### config.mk
export PLATFORM = ihp-sg13g2
export DESIGN_NAME = alu_sequencer
export DESIGN_NICKNAME = d
export VERILOG_FILES = /design/src/rtl/alu_seq_pkg.sv /design/src/rtl/alu_sequencer_timer.sv /design/src/rtl/alu_sequencer.sv
export SDC_FILE = /design/constraint.sdc
export NUM_CORES = 1
export LEC_CHECK = 0
export ABC_CLOCK_PERIOD_IN_PS = 1600
export BUFFER_PORTS_ARGS = -buffer_cell sg13g2_buf_4
export CAP_MARGIN = 20
export CORE_AREA = 20 20 151 122
export DETAILED_ROUTE_END_ITERATION = 10
export DIE_AREA = 0 0 171 142
export PLACE_DENSITY = 0.72
export SLEW_MARGIN = 5
export SYNTH_ARGS = -nofsm -noshare
export SYNTH_HDL_FRONTEND = slang
export SYNTH_SLANG_ARGS = --single-unit
### constraint.sdc
create_clock -name clk -period 1.6 [get_ports clk]
set_clock_uncertainty 0.15 [all_clocks]
set_input_delay 0.16 -clock clk [delete_from_list [all_inputs] [get_ports clk]]
set_output_delay 0.16 -clock clk [all_outputs]
set_load 0.02 [all_outputs]
### src/rtl/alu_seq_pkg.sv
// alu_sequencer shared types and defaults.
// State encoding, default widths and timer sizing.
package alu_seq_pkg;

  typedef enum logic [2:0] {
    GET_A  = 3'd0,
    GET_B  = 3'd1,
    GET_OP = 3'd2,
    EXEC   = 3'd3,
    SEND   = 3'd4
  } seq_state_e;

  localparam int BUS_W_DEF   = 16;
  localparam int OP_W_DEF    = 6;
  localparam int TIMEOUT_DEF = 1000;

  function automatic int tmr_w(input int cycles);
    return (cycles < 2) ? 1 : $clog2(cycles);
  endfunction

  localparam int TMR_W_DEF = tmr_w(TIMEOUT_DEF);

endpackage

### src/rtl/alu_sequencer_timer.sv
// Idle down-counter for partial transactions.
// Expire is asserted on the CYCLES-th idle edge after a load.
module seq_timer
  import alu_seq_pkg::*;
#(
  parameter int CYCLES = TIMEOUT_DEF
) (
  input  logic clk,
  input  logic reset,
  input  logic run_i,
  input  logic load_i,
  output logic expire_o
);

  localparam int W = tmr_w(CYCLES);
  localparam logic [W-1:0] RELOAD = W'(CYCLES - 1);

  logic [W-1:0] cnt_q, cnt_d;

  assign expire_o = run_i && !load_i && (cnt_q == '0);

  always_comb begin
    cnt_d = cnt_q;
    if (load_i)
      cnt_d = RELOAD;
    else if (run_i && cnt_q != '0)
      cnt_d = cnt_q - W'(1);
  end

  always_ff @(posedge clk or negedge reset) begin
    if (!reset) cnt_q <= '0;
    else        cnt_q <= cnt_d;
  end

endmodule

### src/rtl/alu_sequencer.sv
// Stream-fed ALU operand sequencer.
// Collects A, B, opcode words and returns the ALU result.
module alu_sequencer
  import alu_seq_pkg::*;
#(
  parameter int BUS_WIDTH      = BUS_W_DEF,
  parameter int OP_WIDTH       = OP_W_DEF,
  parameter int TIMEOUT_CYCLES = TIMEOUT_DEF,
  parameter int CNT_WIDTH      = 8
) (
  input  logic                 clk,
  input  logic                 reset,
  input  logic                 i_valid,
  input  logic [BUS_WIDTH-1:0] i_data,
  output logic                 o_ready,
  output logic [BUS_WIDTH-1:0] o_alu_a,
  output logic [BUS_WIDTH-1:0] o_alu_b,
  output logic [OP_WIDTH-1:0]  o_alu_op,
  input  logic [BUS_WIDTH-1:0] i_alu_result,
  output logic                 o_res_valid,
  output logic [BUS_WIDTH-1:0] o_res_data,
  input  logic                 i_res_ready,
  output logic                 o_timeout,
  output logic [CNT_WIDTH-1:0] o_op_count
);

  seq_state_e           state_q;
  logic [BUS_WIDTH-1:0] a_q, b_q, res_q;
  logic [OP_WIDTH-1:0]  op_q;
  logic [CNT_WIDTH-1:0] cnt_q;
  logic                 tmo_q;
  logic                 xfer, run, expire;

  assign o_ready = (state_q == GET_A) ||
                   (state_q == GET_B) ||
                   (state_q == GET_OP);
  assign o_res_valid = (state_q == SEND);
  assign xfer = i_valid && o_ready;
  assign run  = (state_q == GET_B) || (state_q == GET_OP);

  // Every transfer reloads, which also covers entry to GET_B.
  seq_timer #(
    .CYCLES(TIMEOUT_CYCLES)
  ) u_timer (
    .clk     (clk),
    .reset   (reset),
    .run_i   (run),
    .load_i  (xfer),
    .expire_o(expire)
  );

  always_ff @(posedge clk or negedge reset) begin
    if (!reset) begin
      state_q <= GET_A;
      a_q     <= '0;
      b_q     <= '0;
      op_q    <= '0;
      res_q   <= '0;
      cnt_q   <= '0;
      tmo_q   <= 1'b0;
    end else begin
      tmo_q <= 1'b0;
      unique case (state_q)
        GET_A: begin
          if (xfer) begin
            a_q     <= i_data;
            state_q <= GET_B;
          end
        end
        GET_B: begin
          if (xfer) begin
            b_q     <= i_data;
            state_q <= GET_OP;
          end else if (expire) begin
            tmo_q   <= 1'b1;
            state_q <= GET_A;
          end
        end
        GET_OP: begin
          if (xfer) begin
            op_q    <= i_data[OP_WIDTH-1:0];
            state_q <= EXEC;
          end else if (expire) begin
            tmo_q   <= 1'b1;
            state_q <= GET_A;
          end
        end
        EXEC: begin
          res_q   <= i_alu_result;
          state_q <= SEND;
        end
        SEND: begin
          if (i_res_ready) begin
            cnt_q   <= cnt_q + CNT_WIDTH'(1);
            state_q <= GET_A;
          end
        end
        default: state_q <= GET_A;
      endcase
    end
  end

  assign o_alu_a    = a_q;
  assign o_alu_b    = b_q;
  assign o_alu_op   = op_q;
  assign o_res_data = res_q;
  assign o_op_count = cnt_q;
  assign o_timeout  = tmo_q;

endmodule
Yosys cells after proc, flatten, opt, wreduce, memory -nomap -nowiden. Index checks and enable logic that the tools add are counted.

Bits in registers: 76.

Add/subtract/negate cells: 2. Equality and inequality tests: 6. Mux-type cells: 11. Reductions and logical operators: 18.

Operators with widths (number): 10-bit two-way mux (2); 3-bit two-way mux (5); 3-bit case mux with 5 select lines (1); 10-bit logical NOT (1); 2-bit AND reduction (5); 10-bit nonzero test (1); 10-bit by 1-bit subtractor with 10-bit output, second input constant (1); 8-bit by 1-bit adder with 8-bit output, second input constant (1); 3-bit by 2-bit equality test with 1-bit output, second input constant (2); 1-bit logical AND (4); 2-bit by 1-bit inequality test with 1-bit output, second input constant (2); 3-bit by 1-bit equality test with 1-bit output, second input constant (1); 3-bit equality test, second input constant (1); 3-bit logical NOT (1); 1-bit logical OR (3); 1-bit two-way mux (3); 2-bit nonzero test (1); 2-bit OR reduction (1); 1-bit logical NOT (1).

Logic depth before layout (Yosys ltp). Gate-level depths: netlist of run 1.

Depth in word-level cells: 10. Mapped depth: 6.

Cells and area by module. Synthesis of run 1 repeated with hierarchy kept, for this count alone.

Cell total of the unflattened synthesis: 221. Area total of the unflattened synthesis: 5688.1 um2.

Modules (own cells, without submodules): alu_sequencer (instances 1, cells each 167, area each 4750.0 um2, sequential area each 3233.3 um2); seq_timer (instances 1, cells each 54, area each 938.0 um2, sequential area each 489.9 um2).

Least setup slack after synthesis of run 1. OpenSTA, ideal clock, no wires.

Path kind: register to register. From: register state_q[2]. To: register u_timer.cnt_q[7]. Library setup time: 117 ps. Data arrival time: 868 ps. Path slack: 465 ps. Stages on the path, launching flop included: 6. Buffers on the path: 1. Period minus slack after synthesis: 1135 ps. Path through: dfrbpq_1 -> buf_4 -> a21oi_1 -> nand2_1 -> o21ai_1 -> a21o_1.

Word-level cells in the longest chain between the ends: 5. Elaborated cells between the ends (all ways): 10. Those cells by class: eq/ne (2); mux (1); reduce/logical (7).

RTL lines: from (decl) (line alu_sequencer.sv:27) `seq_state_e state_q;`; from (signal assigned) (line alu_sequencer.sv:54) `state_q <= GET_A;`; from (signal assigned) (line alu_sequencer.sv:67) `state_q <= GET_B;`; from (signal assigned) (line alu_sequencer.sv:73) `state_q <= GET_OP;`; 3-bit by 1-bit equality test with 1-bit output / 3-bit logical NOT (equally long branches) (line alu_sequencer.sv:35, alu_sequencer.sv:34); 1-bit logical OR (line alu_sequencer.sv:34) `assign o_ready = (state_q == GET_A) ||`; 1-bit logical OR (*) (line alu_sequencer.sv:35) `(state_q == GET_B) ||`; named net o_ready (line alu_sequencer.sv:15) `output logic o_ready,`; 1-bit logical AND (*) (line alu_sequencer.sv:38) `assign xfer = i_valid && o_ready;`; 10-bit two-way mux / 2-bit nonzero test (equally long branches); to (signal assigned) (line alu_sequencer_timer.sv:32) `else cnt_q <= cnt_d;`; to (decl) (line alu_sequencer_timer.sv:18) `logic [W-1:0] cnt_q, cnt_d;`.

The timed path passes the listed nets; every way through them passes the cells marked *. A chain may end at the register's enable or synchronous reset.

Worst setup path after layout of run 1.
From: register state_q[1]. To: output port o_res_valid.

Word-level cells in the longest chain between the ends: 1.

RTL lines: 3-bit equality test (line alu_sequencer.sv:37) `assign o_res_valid = (state_q == SEND);`; to (decl) (line alu_sequencer.sv:20) `output logic o_res_valid,`.

Every way passes these cells.

==> metrics.md, run 1 <==
| Metric | Value |
|---|---|
| Ratio of cells with drive above 1 in the final layout | `31.2%` |
| Synth cell types | `30` |
| Rows | `26` |
| Worst hold path type | `input port to flop` |
| Fin. Hold Viols | `0` |
| Slew Viols, Final | `0` |
| Pin count of the biggest net entering global routing | `17` |
| GRT Residual Overflow | `0` |
| Die area | `0.0243 mm²` |
| CP endpoint kind | `output pin` |
| Max-fanout violation count | `1` |
| Boundary pin count | `101` |
| Final #Nets | `441` |
| Vias | `2292` |
| H-tree depth | `4` |
| Synth Area per Inst | `25.0 µm²` |
| Clk slew on worst S/H paths | `30 ps` |
| VDD IR max | `8.78 mV` |
| CTS tree | `built` |
| Hpwl dp | `9000 µm` |
| Period utilisation layout | `89.4%` |
| Most frequent cells in the layout | `buf_4 (101), dfrbpq_1 (76), mux2_1 (54)` |
| Leakage | `366 nW` |
| Setup repair bufs after CTS | `0` |
| Crit path kind | `flop to output pin` |
| Relative slew slack | `87.4%` |
| Fin Setup TNS | `0 ps` |
| Mapped cell area | `0.00582 mm²` |
| Initial drt markers | `88` |
| Vias in the first global route | `2586` |
| ANT cells | `0` |
| Initial antenna violation count | `0` |
| Most common cell after layout, fill and taps aside | `buf_4` |
| DRT Wirelength | `11900 µm` |
| Layout area overhead | `42.7%` |
| Arrival @ worst endpoint | `1120 ps` |
| Final Critical Period | `1430 ps` |
| Root Buffer | `buf_4` |
| Clk Latency, worst-skew pair | `330 ps` |
| Max Fclk | `699 MHz` |
| RSZ-0062 raised after global routing | `no` |
| Crit path launch | `state_q[1]$_DFFE_PN0P_` |
| Footprint of the multi-input gates | `0.00191 mm²` |
| Slowest stage delay, CP | `220 ps` |
| WL/cell | `29.1 µm` |
| Core Area | `0.0128 mm²` |
| Die Y | `142 µm` |
| Actual slew at the worst max-slew pin | `316 ps` |
| Hold Crit Start | `i_valid` |
| Reg area | `0.00372 mm²` |
| Violated checks | `max-fanout violations` |
| Status | `finished, violations left` |
| Post-route ant nets | `0` |
| Worst path required time | `1290 ps` |
| I/O Buffers | `100` |
| Syn_nets | `269` |
| Total CTS buffers | `17` |
| First-pass GRT wire length | `18100 µm` |
| Yosys warns | `1` |
| Critical R2R Launch | `state_q[1]$_DFFE_PN0P_` |
| Vias per cell | `5.63` |
| Ys flop type | `dfrbpq_1` |
| CP startpoint kind | `flop` |
| CP max FO | `5` |
| Total GRT Usage | `6.86%` |
| Final hold slack | `54.8 ps` |
| CP Cell Sequence | `buf_1 > nand2b_1 > nor2_2 > buf_4` |
| Part of the Yosys area used for sequential elements | `64.0%` |
| N_taps | `0` |
| Residual DRC count | `0` |
| Die width | `171 µm` |
| Yosys reg bits | `76` |
| PwrDens | `912 mW/mm²` |
| Maximum buffer depth of the clock tree | `2` |
| Placer's final routability congestion estimate | `0.504` |
| Slowest cell on crit path | `dfrbpq_1` |
| Final Setup Violations | `0` |
| Filler instances | `567` |
| Max cap viols | `0` |
| Mapped Cells | `233` |
| Initial Util | `45.3%` |
| First-pass iteration count of the detailed router | `4` |
| Sink Count | `76` |
## where the power goes
part	total [mW]	switching (mW)	internal, mW
Combinational	2.40	1.06	1.34
Sequential	3.93	0.327	3.60
Clock	1.25	0.488	0.760
Total	7.57	1.87	5.70
## final cells by class
| cell class | instances | area share [%] |
|---|---|---|
| clock buffers | 17 | 4.72 |
| clock inverters | 4 | 0.262 |
| inverters | 6 | 0.394 |
| multi-input cells | 141 | 23.0 |
| flip-flops and latches | 76 | 44.9 |
| repair buffers | 163 | 26.7 |
## Yosys cell counts (5+ instances only)
| library cell | count | area share [%] |
|---|---|---|
| nand2b_1 | 5 | 0.78 |
| inv_1 | 6 | 0.56 |
| xnor2_1 | 6 | 1.5 |
| nand4_1 | 6 | 1.1 |
| mux2_1 | 54 | 17 |
| nand3_1 | 9 | 1.4 |
| o21ai_1 | 9 | 1.4 |
| dfrbpq_1 | 76 | 64 |
| nand2_1 | 9 | 1.1 |
| nor2_1 | 7 | 0.87 |
## logic make-up after synthesis
| kind of cell | Yosys count | synth area share (%) |
|---|---|---|
| compound gates | 17 | 2.87 |
| simple gates | 59 | 10.2 |
| xor+xnor | 10 | 2.50 |
| mux | 55 | 17.2 |
| buf+inv | 16 | 3.21 |
| flops | 76 | 64.0 |
## worst paths after layout
kind,to,slack (ps),cells past startpoint
max,o_res_valid,170,4
max in group asynchronous,o_alu_b[11]$_DFFE_PN0P_,580,4
max reg2reg,o_op_count[7]$_DFFE_PN0P_,260,5
min in group asynchronous,o_op_count[0]$_DFFE_PN0P_,260,2
min reg2reg,o_op_count[7]$_DFFE_PN0P_,150,1
min,o_timeout$_DFF_PN0_,50,3
## worst max-delay path: cells and delay by family (launching register included)
family	cells	cell delay, ps
DFF	1	220
and+or+nand+nor	2	290
buffers and inverters	2	280
## flip-flops by register name, summed over array words and instances, names as in the netlist
| signal | flops |
|---|---|
| state_q | 3 |
| o_res_data | 16 |
| o_op_count | 8 |
| o_alu_a | 16 |
| o_alu_b | 16 |
| o_alu_op | 6 |
| u_timer.cnt_q | 10 |
| o_timeout | 1 |
## what timing repair did
action	4_1_cts	5_1_grt
hold buffers	34	0
gates resized for setup	0	1
endpoints found under the hold margin	65	0
setup endpoints to repair	0	1
## through the flow
stage               power (mW)  utilization (%)  cell area [µm²]  instances  setup WS [ps]
finish                    7.57             64.7             8300        407            170
global route              7.89             64.7             8300        407           82.9
CTS                       7.62             64.6             8300        407           92.4
detailed placement        6.31             57.1             7330        352            314
global placement          6.27             57.1             7330        352            314
floorplan                 5.13                -             5820        233            465
## metal layers
layer | up-vias | GRT usage [%] | wire length [µm]
Metal1 | 1232 | - | -
Metal5 | - | 0 | 0
Metal4 | 0 | 0 | 55
Metal3 | 15 | 11.5 | 5620
Metal2 | 1045 | 16.5 | 6170
Power figures use the tool's default switching activity.
==> run 2: changes to the inputs <==
Settings changed: GPL_TIMING_DRIVEN set to 0.
==> metrics.md, run 2 (same netlist as run 1, synthesis figures left out) <==
| Metric | Value |
|---|---|
| Status | `finished, violations left` |
| Violated checks | `max-fanout violations` |
| PwrDens | `915 mW/mm² (+0.36%)` |
| Worst hold path type | `input port to flop` |
| Final #Nets | `441 (unchanged)` |
| CP max FO | `8 (+3)` |
| N_taps | `0 (unchanged)` |
| Most common cell after layout, fill and taps aside | `buf_4` |
| Setup repair bufs after CTS | `0 (unchanged)` |
| Residual DRC count | `0 (unchanged)` |
| Ratio of cells with drive above 1 in the final layout | `33.2% (+2.0 points)` |
| Actual slew at the worst max-slew pin | `306 ps (-9.46 ps)` |
| Sink Count | `76 (unchanged)` |
| RSZ-0062 raised after global routing | `no` |
| Cell Area, Placed | `0.00741 mm² (+1.1%)` |
| Clk Latency, worst-skew pair | `340 ps (about the same)` |
| Final Setup Violations | `0 (unchanged)` |
| ANT cells | `0 (unchanged)` |
| CP endpoint kind | `output pin` |
| Layout area overhead | `43.9%` |
| Most frequent cells in the layout | `buf_4 (105), dfrbpq_1 (76), mux2_1 (54)` |
| Die width | `171 µm (unchanged)` |
| First-pass GRT wire length | `18300 µm (+1.2%)` |
| Die area | `0.0243 mm² (unchanged)` |
| Crit path kind | `flop to output pin` |
| Total GRT Usage | `7.04% (+0.19 points)` |
| Arrival @ worst endpoint | `1160 ps (+40 ps)` |
| Relative slew slack | `87.8% (+0.38 points)` |
| Root Buffer | `buf_4` |
| Clk slew on worst S/H paths | `30 ps (about the same)` |
| Placer's final routability congestion estimate | `0.501 (-0.54%)` |
| Pin count of the biggest net entering global routing | `17 (unchanged)` |
| Initial antenna violation count | `0 (unchanged)` |
| Design area | `0.00837 mm² (+0.85%)` |
| Maximum buffer depth of the clock tree | `2 (unchanged)` |
| Hpwl dp | `9200 µm (+2.3%)` |
| WL/cell | `30.2 µm (+3.6%)` |
| Vias | `2319 (+1.2%)` |
| Total CTS buffers | `17 (unchanged)` |
| Worst path required time | `1290 ps (about the same)` |
| Worst r2r path cells | `6 (+1)` |
| R2r setup slk | `140 ps (-120 ps)` |
| Die Y | `142 µm (unchanged)` |
| VDD IR max | `7.19 mV (-18%)` |
| Max Fclk | `680 MHz (-2.7%)` |
| Vias in the first global route | `2597 (+0.43%)` |
| GRT Residual Overflow | `0 (unchanged)` |
| Final Critical Period | `1470 ps (+39.8 ps)` |
| Critical R2R Launch | `state_q[0]$_DFFE_PN0P_` |
| Leakage | `362 nW (-1.1%)` |
| Fin Setup TNS | `0 ps (unchanged)` |
| Max cap viols | `0 (unchanged)` |
| DRT Wirelength | `12300 µm (+3.6%)` |
| Hold path cells | `3 (unchanged)` |
| H-tree depth | `4 (unchanged)` |
| Post-route ant nets | `0 (unchanged)` |
| First-pass iteration count of the detailed router | `4 (unchanged)` |
| Hold Crit Start | `i_valid` |
| CP startpoint kind | `flop` |
| Max-fanout violation count | `1 (unchanged)` |
| I/O Buffers | `99 (-1.0%)` |
| Boundary pin count | `101 (unchanged)` |
| Period utilisation layout | `91.8% (+2.5 points)` |
| Vias per cell | `5.70 (+1.2%)` |
| Endpoint with the worst hold slack | `o_timeout$_DFF_PN0_` |
| Rows | `26 (unchanged)` |
| Initial drt markers | `96 (+9.1%)` |
| RR Endpoint | `u_timer.cnt_q[4]$_DFFE_PN0P_` |
| CTS tree | `built` |
| Core Area | `0.0128 mm² (unchanged)` |
| Initial Util | `45.3% (unchanged)` |
| Slew Viols, Final | `0 (unchanged)` |
| Fin. Hold Viols | `0 (unchanged)` |
run 2: cell count changes in the layout (fill, tap and decap cells not counted), sizes merged:
cell,delta
dlygate4sd3,-1
buf,+1
run 2: critical path, stage by stage (launching register included):
cell and delay (ps):
dfrbpq_1 180, buf_8 80, buf_1 140, nand2b_1 180, nor2_2 120, buf_4 130
run 2: final cells by class:
type                    count  area [µm²]
clock buffers              17         392
flip-flops and latches     76        3720
multi-input cells         141        1910
fillers                   573        4460
plain buffers              10         160
inverters                   6        32.7
repair buffers            153        2130
clock inverters             4        21.8
run 2: worst max path at each step:
stage / from / endpoint / slack (ps)
after global routing: state_q[0]$_DFFE_PN0P_ / u_timer.cnt_q[4]$_DFFE_PN0P_ / 20
final: state_q[1]$_DFFE_PN0P_ / o_res_valid / 130
after detailed placement: state_q[2]$_DFFE_PN0P_ / o_res_data[2]$_DFFE_PN0P_ / 40
after global placement: state_q[2]$_DFFE_PN0P_ / o_res_data[7]$_DFFE_PN0P_ / 370
after floorplan: state_q[2]$_DFFE_PN0P_ / u_timer.cnt_q[7]$_DFFE_PN0P_ / 470
after CTS: state_q[2]$_DFFE_PN0P_ / o_res_data[2]$_DFFE_PN0P_ / 20
run 2: metal layers:
| layer | routed length, µm | GRT usage (%) |
|---|---|---|
| Metal4 | 72 | 0 |
| Metal2 | 6660 | 17.5 |
| Metal5 | 0 | 0 |
| Metal3 | 5550 | 11.4 |
run 2: where the power goes:
group / switching (mW) / internal (mW)
combinational: 1.10 / 1.41
sequential: 0.308 / 3.60
clock: 0.488 / 0.761
run 2: timing repair:
item	in CTS	in global routing
endpoints found under the setup margin	0	8
hold endpoints to repair	63	0
resized for setup	0	3
hold buffers	33	0
run 2: per-stage QoR:
step                      setup slack (ps)  instances  power (mW)  hold slack (ps)  util, %
final                                  130        407        7.66             15.5     65.2
after floorplan                        465        233        5.13             91.4        -
after global placement                 369        332        6.31              126     56.5
after global routing                  19.8        407        7.97             11.3     65.2
after detailed placement              39.3        353        6.39              133     57.7
after CTS                             18.9        407        7.71             18.7     65.1
==> run 3: changes to the inputs <==
Settings changed: CELL_PAD_IN_SITES_DETAIL_PLACEMENT set to 1, CELL_PAD_IN_SITES_GLOBAL_PLACEMENT set to 1, CORE_AREA 20 20 151 122 to 20 20 156 125, DIE_AREA 0 0 171 142 to 0 0 176 145, PLACE_DENSITY 0.72 to not set, PLACE_DENSITY_LB_ADDON set to 0.1.
==> metrics.md, run 3 (same netlist as run 1, synthesis figures left out) <==
| Metric | Value |
|---|---|
| Status | `finished, violations left` |
| Violated checks | `max-fanout violations` |
| Period utilisation layout | `95.8% (+3.9 points)` |
| Max-fanout violation count | `1 (unchanged)` |
| RR Endpoint | `u_timer.cnt_q[6]$_DFFE_PN0P_` |
| Rows | `27 (+3.8%)` |
| N_taps | `0 (unchanged)` |
| Most common cell after layout, fill and taps aside | `buf_4` |
| DRT Wirelength | `12600 µm (+2.8%)` |
| Die Y | `145 µm (+2.1%)` |
| Arrival @ worst endpoint | `1600 ps (+440 ps)` |
| Boundary pin count | `101 (unchanged)` |
| Worst hold path type | `input port to async pin` |
| H-tree depth | `4 (unchanged)` |
| Final Setup Violations | `0 (unchanged)` |
| Ratio of cells with drive above 1 in the final layout | `33.6% (+0.41 points)` |
| Max cap viols | `0 (unchanged)` |
| Crit path launch | `i_valid` |
| Clk slew on worst S/H paths | `30 ps (about the same)` |
| Max Fclk | `653 MHz (-4.1%)` |
| Core Area | `0.0139 mm² (+8.0%)` |
| Die area | `0.0255 mm² (+5.1%)` |
| Vias | `2314 (-0.22%)` |
| Fin Setup TNS | `0 ps (unchanged)` |
| Post-route ant nets | `0 (unchanged)` |
| Final Critical Period | `1530 ps (+62.4 ps)` |
| Leakage | `387 nW (+6.7%)` |
| CP endpoint kind | `flop` |
| Fin. Hold Viols | `0 (unchanged)` |
| Placer's final routability congestion estimate | `0.517 (+3.3%)` |
| WL/cell | `30.9 µm (+2.5%)` |
| Sink Count | `76 (unchanged)` |
| R2r setup slk | `140 ps (about the same)` |
| PwrDens | `917 mW/mm² (+0.19%)` |
| Metal2 wire length | `7000 µm (+5.1%)` |
| Total GRT Usage | `6.81% (-0.23 points)` |
| Initial drt markers | `63 (-34%)` |
| Most frequent cells in the layout | `buf_4 (104), dfrbpq_1 (76), mux2_1 (54)` |
| First-pass iteration count of the detailed router | `4 (unchanged)` |
| Layout area overhead | `44.3%` |
| Total CTS buffers | `17 (unchanged)` |
| I/O Buffers | `99 (unchanged)` |
| Hpwl dp | `9240 µm (+0.47%)` |
| VDD IR max | `7.43 mV (+3.3%)` |
| Relative slew slack | `87.0% (-0.74 points)` |
| ANT cells | `0 (unchanged)` |
| CP max FO | `8 (unchanged)` |
| Metal3 wire len | `5500 µm (-0.90%)` |
| WL Metal4 | `122 µm (+69%)` |
| Initial antenna violation count | `0 (unchanged)` |
| Final #Nets | `442 (+0.23%)` |
| Critical R2R Launch | `state_q[0]$_DFFE_PN0P_` |
| Vias per cell | `5.67 (-0.46%)` |
| Clk Latency, worst-skew pair | `340 ps (about the same)` |
| Initial Util | `42.0% (-3.4 points)` |
| Max Used Layer | `Metal4` |
| CP startpoint kind | `input port` |
| Worst path required time | `1670 ps (+380 ps)` |
| Root Buffer | `buf_4` |
| CTS tree | `built` |
| Maximum buffer depth of the clock tree | `2 (unchanged)` |
| Residual DRC count | `0 (unchanged)` |
| RSZ-0062 raised after global routing | `no` |
| Actual slew at the worst max-slew pin | `325 ps (+18.6 ps)` |
| Slew Viols, Final | `0 (unchanged)` |
| Die width | `176 µm (+2.9%)` |
| Worst r2r path cells | `6 (unchanged)` |
| Pin count of the biggest net entering global routing | `17 (unchanged)` |
| GRT Residual Overflow | `0 (unchanged)` |
| First-pass GRT wire length | `19000 µm (+3.5%)` |
| Final core occ | `60.5% (-4.7 points)` |
| Crit path kind | `input port to flop` |
| Vias in the first global route | `2652 (+2.1%)` |
-- run 3: changes by cell type in the layout (fill, tap and decap cells not counted) --
cell and change:
nor4_2 +1, buf_4 -1, dlygate4sd3_1 +1, buf_1 -1, nor4_1 -1, buf_2 +2
-- run 3: worst max-delay path by stage --
stage | end | slack [ps] | cells past startpoint
2_1_floorplan | u_timer.cnt_q[7]$_DFFE_PN0P_ | 470 | 5
3_3_place_gp | o_res_data[3]$_DFFE_PN0P_ | 360 | 5
3_5_place_dp | o_res_data[10]$_DFFE_PN0P_ | 10 | 7
4_1_cts | o_res_data[10]$_DFFE_PN0P_ | 1 | 7
5_1_grt | o_alu_b[13]$_DFFE_PN0P_ | 10 | 9
6_report | o_alu_b[13]$_DFFE_PN0P_ | 70 | 9
-- run 3: critical path: stages --
cell and delay, ps:
dlygate4sd3_1 380, buf_8 80, buf_1 130, nor2b_2 130
nand3b_1 50, buf_4 130, buf_4 110, buf_1 210
mux2_1 220
-- run 3: metal layers --
| metal | vias up | GRT usage [%] |
|---|---|---|
| Metal1 | 1239 | - |
| Metal2 | 1055 | 17.2 |
| Metal3 | 20 | 10.8 |
| Metal4 | 0 | 0 |
| Metal5 | - | 0 |
-- run 3: power breakdown --
group | total, mW | switching [mW] | internal [mW]
logic | 2.51 | 1.11 | 1.41
clock network | 1.27 | 0.512 | 0.761
registers | 3.91 | 0.313 | 3.60
total | 7.70 | 1.93 | 5.77
-- run 3: through the flow --
stage	instance area [µm²]	power [mW]	setup WS, ps	std cells	hold slack, ps
global placement	7250	6.32	359	332	125
finish	8390	7.70	68.0	408	14.2
floorplan	5820	5.13	465	233	91.4
global route	8390	8.04	10.1	408	3.50
detailed placement	7400	6.40	9.99	352	133
CTS	8380	7.75	1.13	408	15.8
-- run 3: what timing repair did --
item	CTS	global route
hold endpoints to repair	69	0
hold buffers	34	0
setup endpoints to repair	2	9
pin swaps	1	0
gates resized for setup	0	4
setup buffers	1	0
-- run 3: final cells by class --
type | instances | area (µm²)
clock buffer | 17 | 392
timing repair buffer | 154 | 2150
buffer | 10 | 154
multi-input combinational | 141 | 1920
inverter | 6 | 32.7
fill | 782 | 5470
sequential | 76 | 3720
clock inverter | 4 | 21.8
